This run uses the ASAP7 PDK with modified .lib files. The gates' delay, capacitance and power values were changed, so the results differ from those of the original ASAP7. The other PDK files (.lef, .gds, wire RC) are unchanged.

==> config.mk <==
export PLATFORM = asap7
export DESIGN_NAME = pc_seq_flat
export DESIGN_NICKNAME = d
export VERILOG_FILES = /design/src/rtl/pc_pkg.sv /design/src/rtl/pc_seq_if.sv /design/src/rtl/ras_lifo.sv /design/src/rtl/pc_seq.sv /design/src/flat_wrapper.sv
export SDC_FILE = /design/constraint.sdc
export NUM_CORES = 1
export LEC_CHECK = 0
export BC_NLDM_LIB_FILES = /design/modified/asap7sc7p5t_AO_RVT_FF_nldm_211120.lib /design/modified/asap7sc7p5t_INVBUF_RVT_FF_nldm_220122.lib /design/modified/asap7sc7p5t_OA_RVT_FF_nldm_211120.lib /design/modified/asap7sc7p5t_SIMPLE_RVT_FF_nldm_211120.lib /design/modified/asap7sc7p5t_SEQ_RVT_FF_nldm_220123.lib
export BUFFER_PORTS_ARGS = -buffer_cell BUFx4_ASAP7_75t_R
export CORE_MARGIN = 3
export CORE_UTILIZATION = 32
export CORNER = BC
export DETAILED_ROUTE_END_ITERATION = 6
export GPL_ROUTABILITY_DRIVEN = 1
export PLACE_DENSITY_LB_ADDON = 0.12
export SLEW_MARGIN = 40
export SYNTH_ARGS = -nofsm -noshare
export SYNTH_HDL_FRONTEND = slang
export SYNTH_SLANG_ARGS = --single-unit
==> constraint.sdc <==
# times in ps, capacitances in fF
create_clock -name clk -period 385 [get_ports clk]
set_input_delay 19.25 -clock clk [delete_from_list [all_inputs] [get_ports clk]]
set_output_delay 19.25 -clock clk [all_outputs]
set_load 5 [all_outputs]
==> src/rtl/pc_pkg.sv <==
// Shared constants and operation select for the program-counter sequencer.
// Default sizes plus the priority-decoder helper.
package pc_pkg;

    localparam int AW_DEF       = 8;
    localparam int DEPTH_DEF    = 4;
    localparam int RST_ADDR_DEF = 0;

    typedef enum logic [2:0] {
        OP_HOLD   = 3'd0,
        OP_INC    = 3'd1,
        OP_BRANCH = 3'd2,
        OP_CALL   = 3'd3,
        OP_RET    = 3'd4
    } op_e;

    // RET > CALL > BRANCH > INC > hold; reset is handled by the caller.
    function automatic op_e decode_op(
        input logic inc,
        input logic branch,
        input logic call,
        input logic ret
    );
        op_e op;
        op = OP_HOLD;
        if (ret) begin
            op = OP_RET;
        end else if (call) begin
            op = OP_CALL;
        end else if (branch) begin
            op = OP_BRANCH;
        end else if (inc) begin
            op = OP_INC;
        end
        return op;
    endfunction

endpackage

==> src/rtl/pc_seq_if.sv <==
// Request/status bundle between a sequencer client and pc_seq.
// The client drives the requests, the sequencer drives address and stack status.
interface pc_seq_if
    import pc_pkg::*;
#(
    parameter int AW    = AW_DEF,
    parameter int DEPTH = DEPTH_DEF
);

    localparam int SPW = $clog2(DEPTH + 1);

    logic          INC;
    logic          BRANCH;
    logic          CALL;
    logic          RET;
    logic [AW-1:0] addr_in;

    logic [AW-1:0]  addr_out;
    logic [SPW-1:0] sp;
    logic           stk_full;
    logic           stk_empty;
    logic           stk_err;

    modport master (
        output INC, BRANCH, CALL, RET, addr_in,
        input  addr_out, sp, stk_full, stk_empty, stk_err
    );

    modport slave (
        input  INC, BRANCH, CALL, RET, addr_in,
        output addr_out, sp, stk_full, stk_empty, stk_err
    );

endinterface

==> src/rtl/ras_lifo.sv <==
// Return-address stack: entry storage, entry count and full/empty flags.
// Flags are registered from the next count so they never lag sp.
module ras_lifo #(
    parameter int AW    = 8,
    parameter int DEPTH = 4,
    localparam int SPW  = $clog2(DEPTH + 1),
    localparam int IW   = (DEPTH > 1) ? $clog2(DEPTH) : 1
) (
    input  logic           clk,
    input  logic           rst,
    input  logic           push,
    input  logic           pop,
    input  logic [AW-1:0]  push_data,
    output logic [AW-1:0]  top_data,
    output logic [SPW-1:0] sp,
    output logic           full,
    output logic           empty
);

    logic [AW-1:0]  mem_q [DEPTH];
    logic [SPW-1:0] sp_q;
    logic [SPW-1:0] sp_d;
    logic [SPW-1:0] sp_m1;
    logic           full_q;
    logic           full_d;
    logic           empty_q;
    logic           empty_d;
    logic [IW-1:0]  wr_idx;
    logic [IW-1:0]  rd_idx;
    logic           do_push;
    logic           do_pop;

    // Next count and flags; pop wins if both are ever requested together.
    always_comb begin
        sp_m1   = sp_q - SPW'(1);
        wr_idx  = sp_q[IW-1:0];
        rd_idx  = sp_m1[IW-1:0];
        do_pop  = pop && !empty_q;
        do_push = push && !full_q && !do_pop;
        sp_d    = sp_q;
        if (rst) begin
            sp_d = '0;
        end else if (do_pop) begin
            sp_d = sp_m1;
        end else if (do_push) begin
            sp_d = sp_q + SPW'(1);
        end
        full_d  = (sp_d == SPW'(DEPTH));
        empty_d = (sp_d == '0);
    end

    // Count and flag registers.
    always_ff @(posedge clk) begin
        sp_q    <= sp_d;
        full_q  <= full_d;
        empty_q <= empty_d;
    end

    // Entry storage is never cleared; it is unreachable once sp is zero.
    always_ff @(posedge clk) begin
        if (do_push && !rst) begin
            mem_q[wr_idx] <= push_data;
        end
    end

    assign top_data = mem_q[rd_idx];
    assign sp       = sp_q;
    assign full     = full_q;
    assign empty    = empty_q;

endmodule

==> src/rtl/pc_seq.sv <==
// Program-counter sequencer with increment, branch, call and return.
// Owns the priority decode, the address register and the sticky error flag.
module pc_seq
    import pc_pkg::*;
#(
    parameter int            AW       = AW_DEF,
    parameter int            DEPTH    = DEPTH_DEF,
    parameter logic [AW-1:0] RST_ADDR = AW'(RST_ADDR_DEF)
) (
    input  logic    clk,
    input  logic    RST,
    pc_seq_if.slave bus
);

    localparam int SPW = $clog2(DEPTH + 1);

    op_e            op;
    logic [AW-1:0]  addr_q;
    logic [AW-1:0]  addr_d;
    logic [AW-1:0]  addr_inc;
    logic           err_q;
    logic           err_d;
    logic           push;
    logic           pop;
    logic [AW-1:0]  top_data;
    logic [SPW-1:0] sp;
    logic           full;
    logic           empty;

    // Select one operation and work out the next address and error state.
    always_comb begin
        op       = decode_op(bus.INC, bus.BRANCH, bus.CALL, bus.RET);
        addr_inc = addr_q + AW'(1);
        addr_d   = addr_q;
        err_d    = err_q;
        push     = 1'b0;
        pop      = 1'b0;
        unique case (op)
            OP_INC: begin
                addr_d = addr_inc;
            end
            OP_BRANCH: begin
                addr_d = bus.addr_in;
            end
            OP_CALL: begin
                if (full) begin
                    err_d = 1'b1;
                end else begin
                    push   = 1'b1;
                    addr_d = bus.addr_in;
                end
            end
            OP_RET: begin
                if (empty) begin
                    err_d = 1'b1;
                end else begin
                    pop    = 1'b1;
                    addr_d = top_data;
                end
            end
            default: begin
                addr_d = addr_q;
            end
        endcase
        if (RST) begin
            push = 1'b0;
            pop  = 1'b0;
        end
    end

    // Address and sticky error registers; reset overrides everything.
    always_ff @(posedge clk) begin
        if (RST) begin
            addr_q <= RST_ADDR;
            err_q  <= 1'b0;
        end else begin
            addr_q <= addr_d;
            err_q  <= err_d;
        end
    end

    ras_lifo #(
        .AW    (AW),
        .DEPTH (DEPTH)
    ) u_ras (
        .clk       (clk),
        .rst       (RST),
        .push      (push),
        .pop       (pop),
        .push_data (addr_inc),
        .top_data  (top_data),
        .sp        (sp),
        .full      (full),
        .empty     (empty)
    );

    assign bus.addr_out  = addr_q;
    assign bus.sp        = sp;
    assign bus.stk_full  = full;
    assign bus.stk_empty = empty;
    assign bus.stk_err   = err_q;

endmodule

==> src/flat_wrapper.sv <==
// flat-port wrapper written by rule: the top's interface ports become plain ports
module pc_seq_flat import pc_pkg::*;
#(
    parameter int            AW       = AW_DEF,
    parameter int            DEPTH    = DEPTH_DEF,
    parameter logic [AW-1:0] RST_ADDR = AW'(RST_ADDR_DEF)
)
  (clk, RST, bus_INC, bus_BRANCH, bus_CALL, bus_RET, bus_addr_in, bus_addr_out, bus_sp, bus_stk_full, bus_stk_empty, bus_stk_err);
  pc_seq_if #(.AW(AW), .DEPTH(DEPTH)) bus_i ();
  input  logic clk;
  input  logic RST;
  input wire logic [$bits(bus_i.INC)-1:0] bus_INC;
  input wire logic [$bits(bus_i.BRANCH)-1:0] bus_BRANCH;
  input wire logic [$bits(bus_i.CALL)-1:0] bus_CALL;
  input wire logic [$bits(bus_i.RET)-1:0] bus_RET;
  input wire logic [$bits(bus_i.addr_in)-1:0] bus_addr_in;
  output wire logic [$bits(bus_i.addr_out)-1:0] bus_addr_out;
  output wire logic [$bits(bus_i.sp)-1:0] bus_sp;
  output wire logic [$bits(bus_i.stk_full)-1:0] bus_stk_full;
  output wire logic [$bits(bus_i.stk_empty)-1:0] bus_stk_empty;
  output wire logic [$bits(bus_i.stk_err)-1:0] bus_stk_err;
  assign bus_i.INC = bus_INC;
  assign bus_i.BRANCH = bus_BRANCH;
  assign bus_i.CALL = bus_CALL;
  assign bus_i.RET = bus_RET;
  assign bus_i.addr_in = bus_addr_in;
  assign bus_addr_out = bus_i.addr_out;
  assign bus_sp = bus_i.sp;
  assign bus_stk_full = bus_i.stk_full;
  assign bus_stk_empty = bus_i.stk_empty;
  assign bus_stk_err = bus_i.stk_err;
  pc_seq #(.AW(AW), .DEPTH(DEPTH), .RST_ADDR(RST_ADDR)) u_core (.clk(clk), .RST(RST), .bus(bus_i));
endmodule
==> asap7_excerpts/config.mk <==
# Some lines of asap7/config.mk
# A value set with ?= is a default, which the design's own settings replace.
export DONT_USE_CELLS          = *x1p*_ASAP7* *xp*_ASAP7*
export DONT_USE_CELLS          += SDF* ICG*
export IO_PLACER_H             ?= M4
export IO_PLACER_V             ?= M5
export MIN_ROUTING_LAYER       ?= M2
export MIN_CLK_ROUTING_LAYER   ?= M4
export MAX_ROUTING_LAYER       ?= M7
==> asap7_excerpts/tech.lef <==
# Some lines of asap7/lef/asap7_tech_1x_201209.lef
LAYER M1
  TYPE ROUTING ;
  DIRECTION VERTICAL ;
  PITCH 0.036 ;
  WIDTH 0.018 ;
END M1
LAYER M2
  TYPE ROUTING ;
  DIRECTION HORIZONTAL ;
  WIDTH 0.018 ;
  PITCH 0.045 0.036 ;
END M2
LAYER M3
  TYPE ROUTING ;
  DIRECTION VERTICAL ;
  PITCH 0.036 ;
  WIDTH 0.018 ;
END M3
LAYER M4
  TYPE ROUTING ;
  DIRECTION HORIZONTAL ;
  PITCH 0.048 ;
  WIDTH 0.024 ;
END M4
LAYER M5
  TYPE ROUTING ;
  DIRECTION VERTICAL ;
  PITCH 0.048 ;
  WIDTH 0.024 ;
END M5
LAYER M6
  TYPE ROUTING ;
  DIRECTION HORIZONTAL ;
  PITCH 0.064 ;
  WIDTH 0.032 ;
END M6
LAYER M7
  TYPE ROUTING ;
  DIRECTION VERTICAL ;
  PITCH 0.064 ;
  WIDTH 0.032 ;
  TYPE ROUTING ;
  DIRECTION VERTICAL ;
END M7
# Some lines of asap7/lef/asap7sc7p5t_28_R_1x_220121a.lef
SITE asap7sc7p5t
  CLASS CORE ;
  SIZE 0.054 BY 0.270 ;
END asap7sc7p5t
==> asap7_excerpts/setRC.tcl <==
# Some lines of asap7/setRC.tcl
# kohm/um and fF/um, for estimates until the routed wires are extracted.
set_layer_rc -layer M2 -resistance 4.62311E-02 -capacitance 1.84542E-01
set_layer_rc -layer M3 -resistance 3.63251E-02 -capacitance 1.53955E-01
set_layer_rc -layer M4 -resistance 2.03083E-02 -capacitance 1.89434E-01
set_layer_rc -layer M5 -resistance 1.93005E-02 -capacitance 1.71593E-01
set_layer_rc -layer M6 -resistance 1.18619E-02 -capacitance 1.76146E-01
set_layer_rc -layer M7 -resistance 1.25311E-02 -capacitance 1.47030E-01
set_wire_rc -signal -resistance 3.23151E-02 -capacitance 1.73323E-01
set_wire_rc -clock -resistance 5.13971E-02 -capacitance 1.44549E-01
==> asap7_excerpts/modified/cells.lib <==
/* modified .lib: these are not the original PDK's values */
/* An excerpt, not the whole library; the values are the modified ones that the flow read. It holds,
   for a selection of cell families, the type with the most total area after synthesis of the first
   run. Some cells of the worst setup path after layout of the first run are included. Some of that
   path's arcs have their delay table, with only the index points near the path's slews and loads.
   Where several tables fit an arc's edges, the slowest sets its delay; tables that set no delay on
   this path are left out. Further tables are examples, with their first few index points only.
   Units and nominal conditions, the same in each file, are given once. Everything else is left out.
   */
/* /design/modified/asap7sc7p5t_AO_RVT_FF_nldm_211120.lib (modified) */
library (asap7sc7p5t_AO_RVT_FF_nldm_211120) {
  delay_model : table_lookup;
  capacitive_load_unit (1,ff);
  leakage_power_unit : "1pW";
  time_unit : "1ps";
  voltage_unit : "1V";
  nom_voltage : 0.77;
  lu_table_template (delay_template_7x7_x1) {
    variable_1 : input_net_transition;
    variable_2 : total_output_net_capacitance;
  }
  cell (AO21x1_ASAP7_75t_R) {
    area : 0.08748;
    leakage_power () {
      value : 56.5904;
    }
    pin (Y) {
      direction : output;
      function : "(A1 * A2) + (B)";
      timing () {
        related_pin : "A1";
        timing_sense : positive_unate;
        timing_type : combinational;
        cell_rise (delay_template_7x7_x1) {
          index_1 ("5, 10, 20");
          index_2 ("0.72, 1.44");
          values ( \
            "11.8133, 13.9926", \
            "12.6544, 14.8373", \
            "14.0471, 16.2699" \
          );
        }
      }
    }
    pin (A1) {
      direction : input;
      capacitance : 0.663409;
      rise_capacitance : 0.663409;
      fall_capacitance : 0.654409;
    }
    pin (A2) {
      direction : input;
      capacitance : 0.678565;
      rise_capacitance : 0.678565;
      fall_capacitance : 0.678381;
    }
    pin (B) {
      direction : input;
      capacitance : 0.678875;
      rise_capacitance : 0.670695;
      fall_capacitance : 0.678875;
    }
  }
}
/* /design/modified/asap7sc7p5t_INVBUF_RVT_FF_nldm_220122.lib (modified) */
library (asap7sc7p5t_INVBUF_RVT_FF_nldm_211120) {
  lu_table_template (delay_template_7x7_x1) {
    variable_1 : input_net_transition;
    variable_2 : total_output_net_capacitance;
  }
  cell (BUFx2_ASAP7_75t_R) {
    area : 0.0729;
    leakage_power () {
      value : 64.3642;
    }
    pin (Y) {
      direction : output;
      function : "A";
      timing () {
        related_pin : "A";
        timing_sense : positive_unate;
        timing_type : combinational;
        cell_rise (delay_template_7x7_x1) {
          index_1 ("5, 10, 20");
          index_2 ("1.44, 2.88");
          values ( \
            "8.34145, 9.84477", \
            "9.34375, 10.8432", \
            "11.12, 12.6101" \
          );
        }
      }
    }
    pin (A) {
      direction : input;
      capacitance : 0.444322;
      rise_capacitance : 0.444322;
      fall_capacitance : 0.444064;
    }
  }
  cell (INVx1_ASAP7_75t_R) {
    area : 0.04374;
    leakage_power () {
      value : 15.0035;
    }
    pin (Y) {
      direction : output;
      function : "!A";
    }
    pin (A) {
      direction : input;
      capacitance : 0.533298;
      rise_capacitance : 0.533269;
      fall_capacitance : 0.533298;
    }
  }
  cell (INVx2_ASAP7_75t_R) {
    area : 0.05832;
    pin (Y) {
      direction : output;
      function : "!A";
      timing () {
        related_pin : "A";
        timing_sense : negative_unate;
        timing_type : combinational;
        cell_fall (delay_template_7x7_x1) {
          index_1 ("5, 10, 20");
          index_2 ("1.44, 2.88");
          values ( \
            "4.07158, 5.64602", \
            "5.0859, 7.00724", \
            "6.39533, 8.95954" \
          );
        }
      }
    }
    pin (A) {
      direction : input;
      capacitance : 1.02995;
      rise_capacitance : 1.0292;
      fall_capacitance : 1.02995;
    }
  }
}
/* /design/modified/asap7sc7p5t_OA_RVT_FF_nldm_211120.lib (modified) */
library (asap7sc7p5t_OA_RVT_FF_nldm_211120) {
  lu_table_template (delay_template_7x7_x1) {
    variable_1 : input_net_transition;
    variable_2 : total_output_net_capacitance;
  }
  power_lut_template (power_template_7x7_x1) {
    variable_1 : input_transition_time;
    variable_2 : total_output_net_capacitance;
  }
  cell (OA211x2_ASAP7_75t_R) {
    area : 0.11664;
    pin (Y) {
      direction : output;
      function : "(A1 * B * C) + (A2 * B * C)";
      timing () {
        related_pin : "C";
        timing_sense : positive_unate;
        timing_type : combinational;
        when : "(A1 * A2 * B)";
        cell_fall (delay_template_7x7_x1) {
          index_1 ("5, 10");
          index_2 ("1.44, 2.88");
          values ( \
            "16.8291, 18.6298", \
            "17.7758, 19.5847" \
          );
        }
      }
    }
    pin (A1) {
      direction : input;
      capacitance : 0.579048;
      rise_capacitance : 0.574204;
      fall_capacitance : 0.579048;
    }
    pin (A2) {
      direction : input;
      capacitance : 0.610348;
      rise_capacitance : 0.609972;
      fall_capacitance : 0.610348;
    }
    pin (B) {
      direction : input;
      capacitance : 0.467608;
      rise_capacitance : 0.467608;
      fall_capacitance : 0.460411;
    }
    pin (C) {
      direction : input;
      capacitance : 0.478569;
      rise_capacitance : 0.478569;
      fall_capacitance : 0.469882;
    }
  }
  cell (OA21x2_ASAP7_75t_R) {
    area : 0.10206;
    leakage_power () {
      value : 48.5411;
    }
    pin (Y) {
      direction : output;
      function : "(A1 * B) + (A2 * B)";
      internal_power () {
        related_pin : "B";
        when : "(!A1 * A2)";
        rise_power (power_template_7x7_x1) {
          index_1 ("5, 10, 20");
          index_2 ("1.44, 2.88");
          values ( \
            "0.291852, 0.305358", \
            "0.283921, 0.296531", \
            "0.277529, 0.286552" \
          );
        }
      }
    }
    pin (A1) {
      direction : input;
      capacitance : 0.661642;
      rise_capacitance : 0.652828;
      fall_capacitance : 0.661642;
    }
    pin (A2) {
      direction : input;
      capacitance : 0.693884;
      rise_capacitance : 0.693884;
      fall_capacitance : 0.69381;
    }
    pin (B) {
      direction : input;
      capacitance : 0.680863;
      rise_capacitance : 0.680863;
      fall_capacitance : 0.6733;
    }
  }
}
/* /design/modified/asap7sc7p5t_SIMPLE_RVT_FF_nldm_211120.lib (modified) */
library (asap7sc7p5t_SIMPLE_RVT_FF_nldm_250407) {
  lu_table_template (delay_template_7x7) {
    variable_1 : input_net_transition;
    variable_2 : total_output_net_capacitance;
  }
  power_lut_template (power_template_7x7) {
    variable_1 : input_transition_time;
    variable_2 : total_output_net_capacitance;
  }
  cell (AND2x2_ASAP7_75t_R) {
    area : 0.08748;
    cell_leakage_power : 43.867;
    leakage_power () {
      value : 43.867;
    }
    pin (Y) {
      direction : output;
      function : "(A * B)";
      timing () {
        related_pin : "B";
        timing_sense : positive_unate;
        timing_type : combinational;
        cell_rise (delay_template_7x7) {
          index_1 ("20, 40");
          index_2 ("1.44, 2.88, 5.76");
          values ( \
            "11.2044, 12.7039, 15.3151", \
            "13.32, 14.8498, 17.4914" \
          );
        }
      }
    }
    pin (A) {
      direction : input;
      capacitance : 0.644701;
      rise_capacitance : 0.644701;
      fall_capacitance : 0.631829;
    }
    pin (B) {
      direction : input;
      capacitance : 0.657793;
      rise_capacitance : 0.656798;
      fall_capacitance : 0.657793;
    }
  }
  cell (NAND2x1_ASAP7_75t_R) {
    area : 0.08748;
    cell_leakage_power : 34.3207;
    leakage_power () {
      value : 34.3207;
    }
    pin (Y) {
      direction : output;
      function : "(!A) + (!B)";
      internal_power () {
        related_pin : "B";
        rise_power (power_template_7x7) {
          index_1 ("5, 10, 20");
          index_2 ("0.72, 1.44");
          values ( \
            "0.217553, 0.237856", \
            "0.198421, 0.216036", \
            "0.191658, 0.202196" \
          );
        }
      }
    }
    pin (A) {
      direction : input;
      capacitance : 0.852394;
      rise_capacitance : 0.852394;
      fall_capacitance : 0.825795;
    }
    pin (B) {
      direction : input;
      capacitance : 0.853634;
      rise_capacitance : 0.852363;
      fall_capacitance : 0.853634;
    }
  }
  cell (NAND3x1_ASAP7_75t_R) {
    area : 0.16038;
    pin (Y) {
      direction : output;
      function : "(!A) + (!B) + (!C)";
      timing () {
        related_pin : "B";
        timing_sense : negative_unate;
        timing_type : combinational;
        cell_rise (delay_template_7x7) {
          index_1 ("40, 80");
          index_2 ("0.72, 1.44");
          values ( \
            "19.0815, 22.0868", \
            "26.1825, 30.0338" \
          );
        }
      }
    }
    pin (A) {
      direction : input;
      capacitance : 1.12234;
      rise_capacitance : 1.11885;
      fall_capacitance : 1.12234;
    }
    pin (B) {
      direction : input;
      capacitance : 1.09175;
      rise_capacitance : 1.09175;
      fall_capacitance : 1.05629;
    }
    pin (C) {
      direction : input;
      capacitance : 1.05339;
      rise_capacitance : 1.05339;
      fall_capacitance : 1.01413;
    }
  }
  cell (NOR2x1_ASAP7_75t_R) {
    area : 0.08748;
    cell_leakage_power : 22.4777;
    leakage_power () {
      value : 22.4777;
    }
    pin (Y) {
      direction : output;
      function : "(!A * !B)";
      timing () {
        related_pin : "A";
        timing_sense : negative_unate;
        timing_type : combinational;
        cell_rise (delay_template_7x7) {
          index_1 ("5, 10");
          index_2 ("0.72, 1.44");
          values ( \
            "5.97205, 7.63477", \
            "7.04476, 8.76055" \
          );
        }
      }
    }
    pin (A) {
      direction : input;
      capacitance : 0.882446;
      rise_capacitance : 0.852728;
      fall_capacitance : 0.882446;
    }
    pin (B) {
      direction : input;
      capacitance : 0.894394;
      rise_capacitance : 0.894394;
      fall_capacitance : 0.892806;
    }
  }
  cell (OR2x2_ASAP7_75t_R) {
    area : 0.08748;
    cell_leakage_power : 75.8273;
    leakage_power () {
      value : 75.8273;
    }
    pin (Y) {
      direction : output;
      function : "(A) + (B)";
      timing () {
        related_pin : "A";
        timing_sense : positive_unate;
        timing_type : combinational;
        cell_fall (delay_template_7x7) {
          index_1 ("40, 80, 160");
          index_2 ("1.44, 2.88");
          values ( \
            "17.1411, 18.9937", \
            "20.76, 22.7123", \
            "25.9613, 28.0641" \
          );
        }
      }
    }
    pin (A) {
      direction : input;
      capacitance : 0.528189;
      rise_capacitance : 0.51659;
      fall_capacitance : 0.528189;
    }
    pin (B) {
      direction : input;
      capacitance : 0.526279;
      rise_capacitance : 0.526279;
      fall_capacitance : 0.525753;
    }
  }
  cell (XNOR2x2_ASAP7_75t_R) {
    area : 0.16038;
    cell_leakage_power : 108.055;
    leakage_power () {
      value : 108.055;
    }
    pin (Y) {
      direction : output;
      function : "(A * B) + (!A * !B)";
      timing () {
        related_pin : "A";
        timing_sense : non_unate;
        timing_type : combinational;
        cell_rise (delay_template_7x7) {
          index_1 ("5, 10");
          index_2 ("1.44, 2.88");
          values ( \
            "20.7353, 23.0027", \
            "21.8907, 24.1635" \
          );
        }
      }
    }
    pin (A) {
      direction : input;
      capacitance : 0.974016;
      rise_capacitance : 0.968247;
      fall_capacitance : 0.974016;
    }
    pin (B) {
      direction : input;
      capacitance : 0.912906;
      rise_capacitance : 0.912906;
      fall_capacitance : 0.826395;
    }
  }
}
/* /design/modified/asap7sc7p5t_SEQ_RVT_FF_nldm_220123.lib (modified) */
library (asap7sc7p5t_SEQ_RVT_FF_nldm_220123) {
  lu_table_template (delay_template_7x7) {
    variable_1 : input_net_transition;
    variable_2 : total_output_net_capacitance;
  }
  power_lut_template (passive_power_template_7x1) {
    variable_1 : input_transition_time;
  }
  cell (DFFHQNx1_ASAP7_75t_R) {
    area : 0.2916;
    leakage_power () {
      value : 137.135;
    }
    pin (QN) {
      direction : output;
      function : "IQN";
      timing () {
        related_pin : "CLK";
        timing_sense : non_unate;
        timing_type : rising_edge;
        cell_fall (delay_template_7x7) {
          index_1 ("10, 20");
          index_2 ("11.52, 23.04");
          values ( \
            "60.7124, 85.5314", \
            "63.2086, 88.0012" \
          );
        }
      }
    }
    pin (CLK) {
      direction : input;
      capacitance : 0.438488;
      rise_capacitance : 0.434657;
      fall_capacitance : 0.438488;
      internal_power () {
        when : "(!D * !QN)";
        fall_power (passive_power_template_7x1) {
          index_1 ("5, 10");
          values ( \
            "0.956219, 0.9485" \
          );
        }
      }
    }
    pin (D) {
      direction : input;
      capacitance : 0.521934;
      rise_capacitance : 0.521934;
      fall_capacitance : 0.520175;
    }
    ff (IQN,IQNN) {
      clocked_on : "CLK";
      next_state : "!D";
    }
  }
}
(results with the modified .lib)
Word level (Yosys, flattened, before mapping) --
Memory sizes are Yosys's and may differ from the RTL's. Cells that the tools add are included.
Word-level totals: register bits after elaboration 14, RAM bits 32, input port bits 14, output and inout bits 14, logic and storage cells 52, memories kept 1
Memories:
- u_core.u_ras.mem_q | depth 4, width 8, rd ports 1, clocked after Yosys merged registers in 0, wr ports 1, line ras_lifo.sv:20 | logic [AW-1:0] mem_q [DEPTH];
Cells by class: add/sub/neg operators 3, equality and inequality tests 9, multiplexer cells 21, reduce and logical (&&, ||, !) cells 13
Operators with widths (count):
- $pmux W8 S4 | 1
- $mux W3 | 6
- $mux W8 | 2
- $mux W1 | 11
- $add A8 B1 Y8 const B | 1
- $ne A2 B2 Y1 const B | 4
- $eq A3 B2 Y1 const B | 2
- $eq A3 B3 Y1 const B | 2
- $reduce_and A3 Y1 | 2
- $logic_and A1 B1 Y1 | 4
- $logic_not A1 Y1 | 4
- $reduce_bool A4 Y1 | 1
- $add A3 B1 Y3 const B | 1
- $eq A3 B1 Y1 const B | 1
- $logic_not A3 Y1 | 1
- $sub A3 B1 Y3 const B | 1
- $pmux W1 S2 | 1
- $reduce_bool A2 Y1 | 1

Longest topological paths before layout --
Gate-level depths: netlist of the first run.
depth after elaboration 14, mapped depth 8, mapped depth without buffers 6

By module --
Synthesis of the first run repeated with hierarchy kept, for this count alone.
Second synthesis, totals: cells, all modules 303, area total of the unflattened synthesis 39.512 um^2
Modules (own cells, without submodules):
- ras_lifo | times used 1, cells an instance 199, area an instance 27.498 um^2, sequential area each 10.789 um^2
- pc_seq | times used 1, cells an instance 104, area an instance 12.014 um^2, sequential area each 2.624 um^2

Worst setup path after synthesis of the first run --
OpenSTA, ideal clock, no wires.
path type flip-flop to flip-flop, start point reg u_core.u_ras.full_q (netlist: u_core.u_ras.full), end point mem u_core.u_ras.mem_q[2][6], library setup time 13.4 ps, data arrival time 138.5 ps, required time 371.6 ps, path slack 233.1 ps, stages on the path, launching flop included 8, path buffers 2, clock period less this slack 151.9 ps, path through DFFHQNx1 INVx1 OR4x1 OR3x1 BUFx2 BUFx2 NAND2x1 OA21x2
Between the ends: longest elaborated chain between the ends 8, elaborated cells on any way between the ends 9, those cells by class 5 x mux; 4 x reduce/logical
RTL lines:
- start: declaration | line ras_lifo.sv:24 | logic full_q;
- start signal: assignment | line ras_lifo.sv:55 | full_q <= full_d;
- $mux W1 | line pc_seq.sv:46 | if (full) begin
- $mux W1 | line pc_seq.sv:38 | unique case (op)
- $mux W1 | line pc_seq.sv:65 | if (RST) begin
- $logic_and A1 B1 Y1 * (2 in series) | line ras_lifo.sv:39 | do_push = push && !full_q && !do_pop;
- $logic_and A1 B1 Y1 * | line ras_lifo.sv:61 | if (do_push && !rst) begin
- $mux W1 * | line ras_lifo.sv:61
- $mux W1 (implied by the code) * | line ras_lifo.sv:62 | mem_q[wr_idx] <= push_data;
- end: declaration | line ras_lifo.sv:20
Every way passes the cells marked *; elsewhere a longest branch is shown, timed or not.

Worst setup path in the final report of the first run --
start point reg u_core.u_ras.sp_q[0] (netlist: u_core.u_ras.sp[0]), end point reg u_core.u_ras.full_q (netlist: u_core.u_ras.full)
Between the ends: longest elaborated chain between the ends 5, elaborated cells on any way between the ends 6, those cells by class 2 x add/sub; 1 x eq/ne; 3 x mux
RTL lines:
- start: declaration | line ras_lifo.sv:21 | logic [SPW-1:0] sp_q;
- start signal: assignment | line ras_lifo.sv:54 | sp_q <= sp_d;
- $add A3 B1 Y3 | line ras_lifo.sv:46 | sp_d = sp_q + SPW'(1);
- $mux W3 | line ras_lifo.sv:45 | end else if (do_push) begin
- $mux W3 * | line ras_lifo.sv:43 | end else if (do_pop) begin
- $mux W3 * | line ras_lifo.sv:41 | if (rst) begin
- named net u_core.u_ras.sp_d[2] | line ras_lifo.sv:22 | logic [SPW-1:0] sp_d;
- $eq A3 B3 Y1 * | line ras_lifo.sv:48 | full_d = (sp_d == SPW'(DEPTH));
- named net u_core.u_ras.full_d | line ras_lifo.sv:25 | logic full_d;
Mark *: on every way through the listed nets, which the timed path passes. The rest lies on a longest branch. A chain may end at the register's enable or synchronous reset.

Cells and area after synthesis of the first run, for the excerpt's cell types --
Instances and area:
- DFFHQNx1 | count 46, area of all instances 13.414 um^2
- OA21x2 | count 43, area of all instances 4.389 um^2
- NAND2x1 | count 42, area of all instances 3.674 um^2
- OA211x2 | count 13, area of all instances 1.516 um^2
- BUFx2 | count 18, area of all instances 1.312 um^2
- AO21x1 | count 14, area of all instances 1.225 um^2
- INVx1 | count 28, area of all instances 1.225 um^2
- AND2x2 | count 10, area of all instances 0.875 um^2
- XNOR2x2 | count 4, area of all instances 0.642 um^2
- OR2x2 | count 7, area of all instances 0.612 um^2
- NOR2x1 | count 5, area of all instances 0.437 um^2
- NAND3x1 | count 1, area of all instances 0.160 um^2
- INVx2 | count 2, area of all instances 0.117 um^2
- other types (15) | count 44, area of all instances 5.176 um^2
- all cells | count 277, area of all instances 34.773 um^2

Slew, load and delay along the final worst setup path of the first run --
Loads are pin plus wire capacitance. Wire resistance can move a delay away from a plain table lookup.
Launch: path type flip-flop to flip-flop, launch clock arrival 23.4 ps
Arc by arc:
- DFFHQNx1 | pins CLK->QN, edges rise->fall, wire delay to the input 0.0 ps, input slew 17.4 ps, fanout 15, load capacitance 11.60 fF, arc delay 62.3 ps
- OR2x2 | pins A->Y, edges fall->fall, wire delay to the input 0.3 ps, input slew 62.1 ps, fanout 1, load capacitance 0.66 fF, arc delay 18.1 ps
- OR5x1 | pins E->Y, edges fall->fall, wire delay to the input 0.1 ps, input slew 5.3 ps, fanout 18, load capacitance 16.84 fF, arc delay 53.6 ps
- NAND3x1 | pins B->Y, edges fall->rise, wire delay to the input 2.1 ps, input slew 70.7 ps, fanout 1, load capacitance 0.70 fF, arc delay 24.4 ps
- AND2x2 | pins B->Y, edges rise->rise, wire delay to the input 0.1 ps, input slew 23.8 ps, fanout 2, load capacitance 1.63 fF, arc delay 11.8 ps
- INVx2 | pins A->Y, edges rise->fall, wire delay to the input 0.1 ps, input slew 5.6 ps, fanout 2, load capacitance 1.39 fF, arc delay 4.1 ps
- OA211x2 | pins C->Y, edges fall->fall, wire delay to the input 0.1 ps, input slew 4.6 ps, fanout 1, load capacitance 0.68 fF, arc delay 15.8 ps
End of the path: data arrival time 216.2 ps, required time 408.8 ps, path slack 192.6 ps

(results with the modified .lib)
==> impl_metrics.xml, run 1 <==
<?xml version="1.0" encoding="UTF-8"?>
<metrics>
  <group name="synthesis">
    <metric name="ys_dominant_reg_cell" unit="">DFFHQNx1</metric>
    <metric name="post_synth_instance_area" unit="um2">34.8</metric>
    <metric name="synth.area.top_cells" unit="">DFFHQNx1 39%, OA21x2 13%, NAND2x1 11%, OA211x2 4.4%, BUFx2 3.8%</metric>
    <metric name="ys_warn_count" unit="">1</metric>
    <metric name="mappedNetlistNets" unit="">291</metric>
    <metric name="asyncSetResetFlopFracSynth" unit="%">0</metric>
    <metric name="synth_cell_types" unit="">28</metric>
    <metric name="seq_area_frac_synth" unit="%">38.6</metric>
    <metric name="syn-mean-instance-area" unit="um2">0.126</metric>
    <metric name="synth_largest_type_area_fraction" unit="%">38.6</metric>
    <metric name="synth_area_leader_cell" unit="">DFFHQNx1</metric>
    <metric name="synth_seq_cells" unit="">46</metric>
    <metric name="synthCells" unit="">277</metric>
  </group>
  <group name="floorplan">
    <metric name="chipHeight" unit="um">16.4</metric>
    <metric name="die_x_extent" unit="um">16.4</metric>
    <metric name="floorplan.initialDensity" unit="%">33.6</metric>
    <metric name="std_cell_rows" unit="">37</metric>
    <metric name="design.die.area" unit="um2">270</metric>
    <metric name="design.core.area" unit="um2">104</metric>
    <metric name="num_io_pins" unit="">28</metric>
  </group>
  <group name="clock_network">
    <metric name="htree_num_levels" unit="">2</metric>
    <metric name="post_cts.repair.setup_buffers" unit="">0</metric>
    <metric name="tritoncts" unit="">built</metric>
    <metric name="cts_inserted_buffers" unit="">5</metric>
    <metric name="clk-insertion-delay-late" unit="ps">25</metric>
    <metric name="clkTransAtPathRegs" unit="ps">19</metric>
    <metric name="numClockSinks" unit="">46</metric>
    <metric name="number_of_instances_resized_during_post_cts_repair" unit="">0</metric>
    <metric name="cts_hold_buffers" unit="">0</metric>
    <metric name="max-clock-path-buffers" unit="">2</metric>
    <metric name="clock_tree.root_cell" unit="">BUFx2</metric>
  </group>
  <group name="run">
    <metric name="drv_cap" unit="">0</metric>
  </group>
  <group name="layout">
    <metric name="area_growth_syn_to_layout" unit="%">11.2</metric>
    <metric name="leading_cell_type_in_the_layout_fill_and_taps_excluded" unit="">DFFHQNx1</metric>
    <metric name="fillers" unit="">514</metric>
    <metric name="final_cell_mix" unit="">46 x DFFHQNx1, 43 x OA21x2, 42 x NAND2x1, 28 x INVx1, 27 x BUFx4</metric>
    <metric name="layout.cell_area.non_filler" unit="um2">38.7</metric>
    <metric name="insertedDiodeCount" unit="">0</metric>
    <metric name="finish.utilization" unit="%">37.3</metric>
    <metric name="drive_gt1_share" unit="%">40.5</metric>
    <metric name="final_nets" unit="">304</metric>
    <metric name="stdcell_count" unit="">365</metric>
  </group>
  <group name="sta">
    <metric name="finalHoldWorstSlack" unit="ps">7.99</metric>
    <metric name="fin_skew" unit="ps">2.62</metric>
    <metric name="maxSlewHeadroom" unit="%">67.4</metric>
    <metric name="finalSetupViolations" unit="">0</metric>
    <metric name="worst-slew-pin-transition" unit="ps">104</metric>
    <metric name="period_needed" unit="ps">192</metric>
    <metric name="rsz0062_at_grt" unit="">false</metric>
    <metric name="max_freq" unit="GHz">5.20</metric>
    <metric name="final_hold_viol_count" unit="">0</metric>
    <metric name="final_clock_period_utilization_by_the_worst_path" unit="%">50.0</metric>
    <metric name="fin_tns_setup" unit="ps">0</metric>
    <metric name="post-route-worst-setup-slack" unit="ps">193</metric>
    <metric name="final-max-slew-violation-count" unit="">0</metric>
  </group>
  <group name="place">
    <metric name="place.detailed.hpwl" unit="um">538</metric>
    <metric name="post_dp_cell_area" unit="um2">38.1</metric>
    <metric name="gpl.final_weighted_congestion" unit="">0.546</metric>
    <metric name="placement.io_buffers" unit="">27</metric>
    <metric name="post-place-cells" unit="">357</metric>
    <metric name="dp_worst_setup_slack" unit="ps">189</metric>
  </group>
  <group name="routing">
    <metric name="viasPerCell" unit="">6.22</metric>
    <metric name="initial_drc_count" unit="">55</metric>
    <metric name="route.layer.m2.wl" unit="um">366</metric>
    <metric name="m4_wirelength" unit="um">31</metric>
    <metric name="drt_drc_violations_left" unit="">0</metric>
    <metric name="routed_wl" unit="um">721</metric>
    <metric name="num_vias" unit="">2272</metric>
    <metric name="m3_wirelength" unit="um">292</metric>
    <metric name="detail_route.first_pass.iterations" unit="">3</metric>
    <metric name="wire_per_inst" unit="um">1.98</metric>
    <metric name="final_antenna_net_count" unit="">0</metric>
  </group>
  <group name="setup_path">
    <metric name="wp_data_arrival" unit="ps">216</metric>
    <metric name="worst-endpoint-required" unit="ps">409</metric>
    <metric name="path_class" unit="">register to register</metric>
    <metric name="end_kind" unit="">register</metric>
    <metric name="timing.critical_path.from_type" unit="">register</metric>
    <metric name="critical_path_peak_fanout" unit="">18</metric>
  </group>
  <group name="global_routing">
    <metric name="gr-max-usage-layer" unit="">M2</metric>
    <metric name="grt.overflow.total" unit="">0</metric>
    <metric name="gr-usage-m2" unit="%">8.41</metric>
    <metric name="grt_first_pass_wirelength" unit="mm">1.10</metric>
    <metric name="groute.layer.m3.usage" unit="%">5.27</metric>
    <metric name="grtUsageTotal" unit="%">3.23</metric>
    <metric name="first_global_vias" unit="">2023</metric>
    <metric name="grt_start_max_net_pins" unit="">32</metric>
    <metric name="gr-usage-m4" unit="%">0.996</metric>
  </group>
  <group name="outcome">
    <metric name="run_status" unit="">completed</metric>
  </group>
  <group name="pwr">
    <metric name="worst_ir_drop_vdd" unit="mV">4.88</metric>
    <metric name="report.power.total" unit="mW">0.942</metric>
    <metric name="static-leakage-power" unit="nW">15.0</metric>
    <metric name="powerDensity" unit="nW/um2">24400</metric>
  </group>
  <group name="hold_path">
    <metric name="hold_class" unit="">input pin to register</metric>
  </group>
</metrics>
## critical path, cell delays in order, from the launching register on
cell and delay (ps):
DFFHQNx1 62, OR2x2 18, OR5x1 54, NAND3x1 24, AND2x2 12, INVx2 4
OA211x2 16
## synthesized netlist by cell type (all sizes together) (5+ instances only)
cell     n
DFFHQN  46
OA21    43
NAND2   42
INV     30
BUF     22
AO21    14
OA211   13
AND2    10
AOI21   10
OR2      7
OR3      7
OAI21    6
NOR2     5
XNOR2    5
## power by group
part           leakage [nW]  internal (mW)  total [mW]  switching [mW]
combinational          8.57          0.226       0.390           0.164
clock                 0.280         0.0260      0.0781          0.0521
sequential             6.18          0.417       0.475          0.0580
## metal layers
layer  up-vias  part of all wire, %
M3          64                   40
M7           -                    0
M2        1244                   51
M1         945                    -
M4          19                  4.3
M6           0                    0
M5           0                  4.2
## registers in the layout, indices dropped and copies added (netlist names)
register and count:
u_core.u_ras.sp 3, u_core.u_ras.full 1, u_core.bus.addr_out 8, u_core.u_ras.mem_q 32, u_core.u_ras.empty 1, u_core.bus.stk_err 1
## logic make-up (layout without fill, tap and decap cells)
family                    Yosys count  after routing  synth area share, %
and+or+nand+nor                    80             80                 20.6
xor gates and xnor gates            6              6                 2.81
buffers and inverters              52             66                 8.81
AOI/OAI and AO/OA                  93             93                 29.2
DFF                                46             46                 38.6
## path summary, 6_finish.rpt
path | start | to | slack, ps | cells after the start
max reg2reg | u_core.u_ras.sp[0] | u_core.u_ras.full | 193 | 6
min | RST | u_core.bus.stk_err | 8 | 2
max | u_core.u_ras.sp[0] | u_core.u_ras.full | 193 | 6
min reg2reg | u_core.bus.stk_err | u_core.bus.stk_err | 36 | 2
## cell type report
type | count | area, um2 | share of cell area, %
clock buffer | 7 | 0.554 | 1.43
clock inverter | 1 | 0.0729 | 0.188
inverter | 30 | 1.34 | 3.47
multi-input combinational | 179 | 18.3 | 47.3
sequential | 46 | 13.4 | 34.7
tap | 74 | 2.16 | 5.58
timing repair buffer | 28 | 2.84 | 7.35
Power figures use the tool's default switching activity.
==> inputs of run 2 (changes only) <==
==> constraint.sdc (replaced) <==
# times in ps, capacitances in fF
create_clock -name clk -period 190 [get_ports clk]
set_input_delay 9.5 -clock clk [delete_from_list [all_inputs] [get_ports clk]]
set_output_delay 9.5 -clock clk [all_outputs]
set_load 5 [all_outputs]
(results with the modified .lib)
==> run 2 against run 1 <==
Clock power grew 93%. Sequential power up 100%. Total power up 100%. Register-to-register slack got worse by 150 ps. Sequential cell count did not move. Non-clock buffer count up 10. Worst hold slack lost 3.4 ps. Via count up 4.4%. Final cell count is 2.5% higher. Maximum frequency increased by 28%. Critical path depth shrank 1. Critical path type unchanged. Critical endpoint is now u_core.u_ras.mem_q[1][6]. Largest cell class unchanged. Highest routed layer unchanged.
==> impl_metrics.xml, run 2 (synthesis results as in run 1) <==
<?xml version="1.0" encoding="UTF-8"?>
<metrics>
  <group name="floorplan">
    <metric name="std_cell_rows" unit="">37</metric>
    <metric name="design.die.area" unit="um2">270</metric>
    <metric name="design.core.area" unit="um2">104</metric>
    <metric name="num_io_pins" unit="">28</metric>
    <metric name="chipHeight" unit="um">16.4</metric>
    <metric name="floorplan.initialDensity" unit="%">33.6</metric>
    <metric name="die_x_extent" unit="um">16.4</metric>
  </group>
  <group name="global_routing">
    <metric name="gr-usage-m2" unit="%">8.15</metric>
    <metric name="grt_first_pass_wirelength" unit="mm">1.16</metric>
    <metric name="first_global_vias" unit="">2185</metric>
    <metric name="grt_start_max_net_pins" unit="">19</metric>
    <metric name="grt.overflow.total" unit="">0</metric>
    <metric name="groute.layer.m3.usage" unit="%">6.04</metric>
    <metric name="gr-usage-m4" unit="%">1.17</metric>
    <metric name="grtUsageTotal" unit="%">3.37</metric>
    <metric name="gr-max-usage-layer" unit="">M2</metric>
  </group>
  <group name="setup_path">
    <metric name="timing.critical_path.from_type" unit="">register</metric>
    <metric name="path_class" unit="">register to register</metric>
    <metric name="end_kind" unit="">register</metric>
    <metric name="critical-path-slowest-cell" unit="">DFFHQNx1</metric>
    <metric name="wp_data_arrival" unit="ps">167</metric>
    <metric name="worst-endpoint-required" unit="ps">207</metric>
    <metric name="critical_path_peak_fanout" unit="">15</metric>
    <metric name="critPathMaxStageDelay" unit="ps">40</metric>
    <metric name="cp_cell_sequence" unit="">INVx1, OR4x1, OR3x1, NAND2x1, OA21x2</metric>
  </group>
  <group name="routing">
    <metric name="num_vias" unit="">2373</metric>
    <metric name="detail_route.first_pass.iterations" unit="">3</metric>
    <metric name="routed_wl" unit="um">742</metric>
    <metric name="viasPerCell" unit="">6.34</metric>
    <metric name="drt_drc_violations_left" unit="">0</metric>
    <metric name="initial_drc_count" unit="">33</metric>
    <metric name="final_antenna_net_count" unit="">0</metric>
    <metric name="wire_per_inst" unit="um">1.98</metric>
  </group>
  <group name="sta">
    <metric name="rsz0062_at_grt" unit="">false</metric>
    <metric name="final-max-slew-violation-count" unit="">0</metric>
    <metric name="max_freq" unit="GHz">6.66</metric>
    <metric name="worst-slew-pin-transition" unit="ps">84.4</metric>
    <metric name="final_clock_period_utilization_by_the_worst_path" unit="%">79.0</metric>
    <metric name="period_needed" unit="ps">150</metric>
    <metric name="fin_tns_setup" unit="ps">0</metric>
    <metric name="maxSlewHeadroom" unit="%">73.6</metric>
    <metric name="fin_skew" unit="ps">3.52</metric>
    <metric name="post-route-worst-setup-slack" unit="ps">40.0</metric>
    <metric name="final_hold_viol_count" unit="">0</metric>
    <metric name="finalSetupViolations" unit="">0</metric>
  </group>
  <group name="layout">
    <metric name="multi_input_comb_area" unit="um2">18.3</metric>
    <metric name="area_growth_syn_to_layout" unit="%">13.5</metric>
    <metric name="insertedDiodeCount" unit="">0</metric>
    <metric name="leading_cell_type_in_the_layout_fill_and_taps_excluded" unit="">DFFHQNx1</metric>
    <metric name="registers.top_by_ff_count" unit="">u_core.u_ras.mem_q</metric>
    <metric name="stdcell_count" unit="">374</metric>
    <metric name="final_cell_mix" unit="">46 x DFFHQNx1, 43 x OA21x2, 42 x NAND2x1, 28 x INVx1, 27 x BUFx4</metric>
    <metric name="ff_latch_area" unit="um2">13.4</metric>
    <metric name="drive_gt1_share" unit="%">42.3</metric>
    <metric name="flip_flop_count_of_the_largest_register_after_layout" unit="">32</metric>
    <metric name="fillers" unit="">528</metric>
    <metric name="final_nets" unit="">314</metric>
  </group>
  <group name="place">
    <metric name="gpl.final_weighted_congestion" unit="">0.523</metric>
    <metric name="place.detailed.hpwl" unit="um">548</metric>
    <metric name="dp_worst_setup_slack" unit="ps">39.5</metric>
    <metric name="post-place-cells" unit="">366</metric>
    <metric name="placement.io_buffers" unit="">27</metric>
  </group>
  <group name="run">
    <metric name="drv_cap" unit="">0</metric>
  </group>
  <group name="clock_network">
    <metric name="clk-insertion-delay-late" unit="ps">25</metric>
    <metric name="clkTransAtPathRegs" unit="ps">20</metric>
    <metric name="max-clock-path-buffers" unit="">2</metric>
    <metric name="htree_num_levels" unit="">2</metric>
    <metric name="numClockSinks" unit="">46</metric>
    <metric name="clock_tree.root_cell" unit="">BUFx2</metric>
    <metric name="tritoncts" unit="">built</metric>
    <metric name="cts_inserted_buffers" unit="">5</metric>
    <metric name="post_cts.repair.setup_buffers" unit="">0</metric>
  </group>
  <group name="pwr">
    <metric name="powerDensity" unit="nW/um2">48600</metric>
    <metric name="worst_ir_drop_vdd" unit="mV">9.05</metric>
    <metric name="static-leakage-power" unit="nW">15.8</metric>
  </group>
  <group name="outcome">
    <metric name="run_status" unit="">completed</metric>
  </group>
  <group name="hold_path">
    <metric name="hold_class" unit="">input pin to register</metric>
  </group>
</metrics>
==> run 2: cell count changes in the layout (fill, tap and decap cells not counted) <==
cell,previous run,this run
BUFx3,1,10
==> run 2: path summary, 6_finish.rpt <==
kind                            from                        to  slack (ps)  cells after the start
setup / recovery   u_core.u_ras.full  u_core.u_ras.mem_q[1][6]          40                      5
hold / removal                   RST        u_core.bus.stk_err           5                      3
setup reg to reg   u_core.u_ras.full  u_core.u_ras.mem_q[1][6]          40                      5
hold reg to reg   u_core.bus.stk_err        u_core.bus.stk_err          36                      2
==> run 2: cell type report <==
type,instances,share of cell area [%]
well taps,74,5.47
flip-flops and latches,46,34.0
clock inverters,1,0.185
inverters,30,3.40
multi-input cells,179,46.4
repair buffers,38,9.38
clock buffers,6,1.22
==> run 2: power breakdown <==
part	total, mW	internal (mW)	switching, mW
Combinational	0.813	0.470	0.343
Sequential	0.954	0.844	0.110
Clock	0.151	0.0467	0.104
Total	1.92	1.36	0.557
==> run 2: critical path, delay by kind of cell (launching register included) <==
kind / cells / cell delay (ps)
simple gates: 3 / 79
flops: 1 / 40
compound gates: 1 / 11
buf+inv: 1 / 10
==> run 2: layer usage <==
metal	part of all wire, %	wire length, um
M4	5.9	44
M2	46	344
M5	3.8	28
M7	0	0
M3	44	325
M6	0	0
==> run 2: what timing repair did <==
action / 4_1_cts / 5_1_grt
hold buffers: 1 / 0
resized for setup: 0 / 0
endpoints found under the hold margin: 3 / 0
==> run 2: stage by stage <==
stage	hold WS (ps)	instance area [um2]	power [mW]	utilization, %
after floorplan	18.8	34.8	1.68	-
after global placement	27.1	38.8	1.79	37.5
after detailed placement	27.0	38.8	1.79	37.5
after CTS	4.08	39.5	1.93	38.1
after global routing	3.47	39.5	1.98	38.1
final	4.55	39.5	1.92	38.1
==> inputs of run 3 (changes only) <==
--- a/config.mk
+++ b/config.mk
@@ -5,6 +5,7 @@
 export SDC_FILE = /design/constraint.sdc
 export NUM_CORES = 1
 export LEC_CHECK = 0
+export ABC_AREA = 1
 export BC_NLDM_LIB_FILES = /design/modified/asap7sc7p5t_AO_RVT_FF_nldm_211120.lib /design/modified/asap7sc7p5t_INVBUF_RVT_FF_nldm_220122.lib /design/modified/asap7sc7p5t_OA_RVT_FF_nldm_211120.lib /design/modified/asap7sc7p5t_SIMPLE_RVT_FF_nldm_211120.lib /design/modified/asap7sc7p5t_SEQ_RVT_FF_nldm_220123.lib
 export BUFFER_PORTS_ARGS = -buffer_cell BUFx4_ASAP7_75t_R
 export CORE_MARGIN = 3
==> constraint.sdc (replaced) <==
# times in ps, capacitances in fF
create_clock -name clk -period 140 [get_ports clk]
set_input_delay 7 -clock clk [delete_from_list [all_inputs] [get_ports clk]]
set_output_delay 7 -clock clk [all_outputs]
set_load 5 [all_outputs]
(results with the modified .lib)
==> run 3 against run 2 <==
Global-route usage up 0.24 points. Clock power is 62% higher. Sequential power is 10% higher. Largest cell class unchanged.
==> impl_metrics.xml, run 3 <==
<?xml version="1.0" encoding="UTF-8"?>
<metrics>
  <group name="synthesis">
    <metric name="synthCells" unit="">309</metric>
    <metric name="mappedNetlistNets" unit="">323</metric>
    <metric name="synth_area_leader_cell" unit="">DFFHQNx1</metric>
    <metric name="asyncSetResetFlopFracSynth" unit="%">0</metric>
    <metric name="synth_cell_types" unit="">33</metric>
    <metric name="synth.top_cells.by_count" unit="">47 x INVx1, 46 x DFFHQNx1, 37 x OAI21x1</metric>
    <metric name="ys_warn_count" unit="">1</metric>
    <metric name="post-synth-top-count-cell" unit="">INVx1</metric>
    <metric name="seq_area_frac_synth" unit="%">35.2</metric>
    <metric name="synth_largest_type_area_fraction" unit="%">35.2</metric>
    <metric name="post_synth_instance_area" unit="um2">38.1</metric>
    <metric name="ys_dominant_reg_cell" unit="">DFFHQNx1</metric>
    <metric name="syn-mean-instance-area" unit="um2">0.123</metric>
    <metric name="synth_seq_cells" unit="">46</metric>
    <metric name="synth.area.top_cells" unit="">DFFHQNx1 35%, OAI21x1 11%, AO21x1 6.4%, NAND2x1 6.2%, NOR2x1 5.5%</metric>
  </group>
  <group name="routing">
    <metric name="routed_wl" unit="um">839</metric>
    <metric name="drt_drc_violations_left" unit="">0</metric>
    <metric name="final_antenna_net_count" unit="">0</metric>
    <metric name="m4_wirelength" unit="um">69</metric>
    <metric name="initial_drc_count" unit="">21</metric>
    <metric name="route.layer.m2.wl" unit="um">364</metric>
    <metric name="wire_per_inst" unit="um">1.95</metric>
    <metric name="viasPerCell" unit="">5.93</metric>
    <metric name="num_vias" unit="">2549</metric>
    <metric name="m3_wirelength" unit="um">375</metric>
    <metric name="detail_route.first_pass.iterations" unit="">2</metric>
  </group>
  <group name="sta">
    <metric name="fin_skew" unit="ps">1.71</metric>
    <metric name="maxSlewHeadroom" unit="%">84.5</metric>
    <metric name="final-max-slew-violation-count" unit="">0</metric>
    <metric name="final_hold_viol_count" unit="">0</metric>
    <metric name="max_freq" unit="GHz">8.02</metric>
    <metric name="final_clock_period_utilization_by_the_worst_path" unit="%">89.1</metric>
    <metric name="finalSetupViolations" unit="">0</metric>
    <metric name="worst-slew-pin-transition" unit="ps">49.6</metric>
    <metric name="rsz0062_at_grt" unit="">false</metric>
    <metric name="period_needed" unit="ps">125</metric>
    <metric name="fin_tns_setup" unit="ps">0</metric>
  </group>
  <group name="setup_path">
    <metric name="worst_path_dominant_cell_family" unit="">flip-flops</metric>
    <metric name="worstReg2RegEnd" unit="">u_core.u_ras.mem_q[2][3]</metric>
    <metric name="end_kind" unit="">register</metric>
    <metric name="wp_data_arrival" unit="ps">148</metric>
    <metric name="critical-path-slowest-cell" unit="">DFFHQNx1</metric>
    <metric name="worst-endpoint-required" unit="ps">163</metric>
    <metric name="critical_path_buf_inv_count" unit="">0</metric>
    <metric name="critPathMaxStageDelay" unit="ps">42</metric>
    <metric name="reg2reg_from" unit="">u_core.bus.addr_out[1]</metric>
    <metric name="timing.critical_path.from_type" unit="">register</metric>
    <metric name="path_class" unit="">register to register</metric>
    <metric name="reg2reg_slack" unit="ps">15</metric>
    <metric name="critical_path_peak_fanout" unit="">5</metric>
    <metric name="reg2reg_path_depth" unit="">5</metric>
    <metric name="cp_cell_sequence" unit="">NOR2x2, AND2x2, XOR2x2, NOR2x1, AO21x1</metric>
  </group>
  <group name="clock_network">
    <metric name="tritoncts" unit="">built</metric>
    <metric name="post_cts.repair.setup_buffers" unit="">0</metric>
    <metric name="clkTransAtPathRegs" unit="ps">12</metric>
    <metric name="max-clock-path-buffers" unit="">2</metric>
    <metric name="numClockSinks" unit="">46</metric>
    <metric name="cts_inserted_buffers" unit="">5</metric>
    <metric name="htree_num_levels" unit="">2</metric>
    <metric name="clk-insertion-delay-late" unit="ps">27</metric>
    <metric name="clock_tree.root_cell" unit="">BUFx4</metric>
  </group>
  <group name="floorplan">
    <metric name="std_cell_rows" unit="">39</metric>
    <metric name="num_io_pins" unit="">28</metric>
    <metric name="die_x_extent" unit="um">16.9</metric>
    <metric name="floorplan.initialDensity" unit="%">33.3</metric>
    <metric name="design.core.area" unit="um2">114</metric>
    <metric name="chipHeight" unit="um">16.9</metric>
    <metric name="design.die.area" unit="um2">286</metric>
  </group>
  <group name="layout">
    <metric name="finish.utilization" unit="%">38.7</metric>
    <metric name="final_nets" unit="">365</metric>
    <metric name="layout.cell_area.non_filler" unit="um2">44.2</metric>
    <metric name="registers.top_by_ff_count" unit="">u_core.u_ras.mem_q</metric>
    <metric name="leading_cell_type_in_the_layout_fill_and_taps_excluded" unit="">INVx1</metric>
    <metric name="fillers" unit="">590</metric>
    <metric name="insertedDiodeCount" unit="">0</metric>
    <metric name="multi_input_comb_area" unit="um2">20.2</metric>
    <metric name="drive_gt1_share" unit="%">30.1</metric>
    <metric name="final_cell_mix" unit="">47 x INVx1, 46 x DFFHQNx1, 37 x OAI21x1, 32 x BUFx4, 28 x AO21x1</metric>
    <metric name="flip_flop_count_of_the_largest_register_after_layout" unit="">32</metric>
    <metric name="area_growth_syn_to_layout" unit="%">16.2</metric>
    <metric name="ff_latch_area" unit="um2">13.4</metric>
  </group>
  <group name="hold_path">
    <metric name="hp-start" unit="">bus_addr_in[0]</metric>
    <metric name="hold_class" unit="">input pin to register</metric>
    <metric name="timing.hold.worst_path_depth" unit="">5</metric>
    <metric name="timing.hold.worst_endpoint" unit="">u_core.bus.addr_out[0]</metric>
  </group>
  <group name="place">
    <metric name="gpl.final_weighted_congestion" unit="">0.516</metric>
    <metric name="place.detailed.hpwl" unit="um">666</metric>
    <metric name="post_dp_cell_area" unit="um2">43.2</metric>
    <metric name="placement.io_buffers" unit="">27</metric>
  </group>
  <group name="pwr">
    <metric name="powerDensity" unit="nW/um2">44000</metric>
    <metric name="static-leakage-power" unit="nW">17.7</metric>
    <metric name="worst_ir_drop_vdd" unit="mV">12.9</metric>
  </group>
  <group name="global_routing">
    <metric name="first_global_vias" unit="">2372</metric>
    <metric name="grt_first_pass_wirelength" unit="mm">1.29</metric>
    <metric name="grt_start_max_net_pins" unit="">19</metric>
    <metric name="grtUsageTotal" unit="%">3.61</metric>
    <metric name="grt.overflow.total" unit="">0</metric>
  </group>
  <group name="outcome">
    <metric name="run_status" unit="">completed</metric>
  </group>
  <group name="run">
    <metric name="drv_cap" unit="">0</metric>
  </group>
</metrics>
-- run 3: logic make-up (layout without fill, tap and decap cells) --
kind of cell           after synthesis  after routing  synth area share [%]
AO/OA/AOI/OAI                       94             94                  27.3
AND/OR/NAND/NOR                     94             94                  24.2
buffers and inverters               71            114                  11.6
flip-flops                          46             46                  35.2
XOR/XNOR                             4              4                  1.72
-- run 3: worst register-to-register path, delay by kind of cell (launching register included) --
family,cells,stage delay (ps)
flops,1,42
simple gates,3,34
xor+xnor,1,30
compound gates,1,15
-- run 3: worst max-delay path by stage --
stage	start	endpoint	slack, ps	depth (start not counted)
3_5_place_dp	u_core.u_ras.sp[0]	u_core.bus.addr_out[6]	14	8
4_1_cts	u_core.bus.addr_out[1]	u_core.u_ras.mem_q[1][3]	15	5
5_1_grt	u_core.u_ras.sp[0]	u_core.bus.addr_out[7]	12	8
2_1_floorplan	u_core.u_ras.empty	u_core.bus.addr_out[5]	12	9
6_report	u_core.bus.addr_out[1]	u_core.u_ras.mem_q[2][3]	15	5
3_3_place_gp	u_core.u_ras.empty	u_core.bus.addr_out[0]	14	8
-- run 3: routing by layer --
layer	up-vias	part of all wire (%)	GRT usage (%)
M1	1071	-	-
M3	98	45	6.52
M2	1353	43	8.14
M4	27	8.2	1.86
M5	0	3.6	1.13
M6	0	0	0
M7	-	0	0
-- run 3: layout make-up --
cell class | instances | area share (%)
clock buffer | 6 | 1.32
sequential | 46 | 30.3
timing repair buffer | 46 | 10.1
inverter | 60 | 6.99
clock inverter | 2 | 0.363
tap | 78 | 5.14
multi-input combinational | 192 | 45.7
-- run 3: repair_timing --
item / in CTS / in global routing
endpoints found under the hold margin: 8 / 0
gates resized for setup: 0 / 0
hold buffers: 4 / 0
-- run 3: per-stage QoR --
step / hold WS (ps) / instances / total power [mW] / setup slack (ps)
2_1_floorplan: 14.1 / 309 / 1.61 / 12.3
3_3_place_gp: 25.5 / 418 / 1.73 / 14.3
3_5_place_dp: 25.6 / 418 / 1.73 / 14.1
4_1_cts: 0.527 / 430 / 1.96 / 15.0
6_report: 1.38 / 430 / 1.95 / 15.3
5_1_grt: 1.36 / 430 / 2.01 / 12.4
-- run 3: report_power, final --
part | switching, mW | internal, mW | total (mW) | leakage [nW]
Combinational | 0.355 | 0.301 | 0.656 | 10.9
Clock | 0.150 | 0.0942 | 0.245 | 0.366
Sequential | 0.0857 | 0.963 | 1.05 | 6.47
Total | 0.591 | 1.36 | 1.95 | 17.7
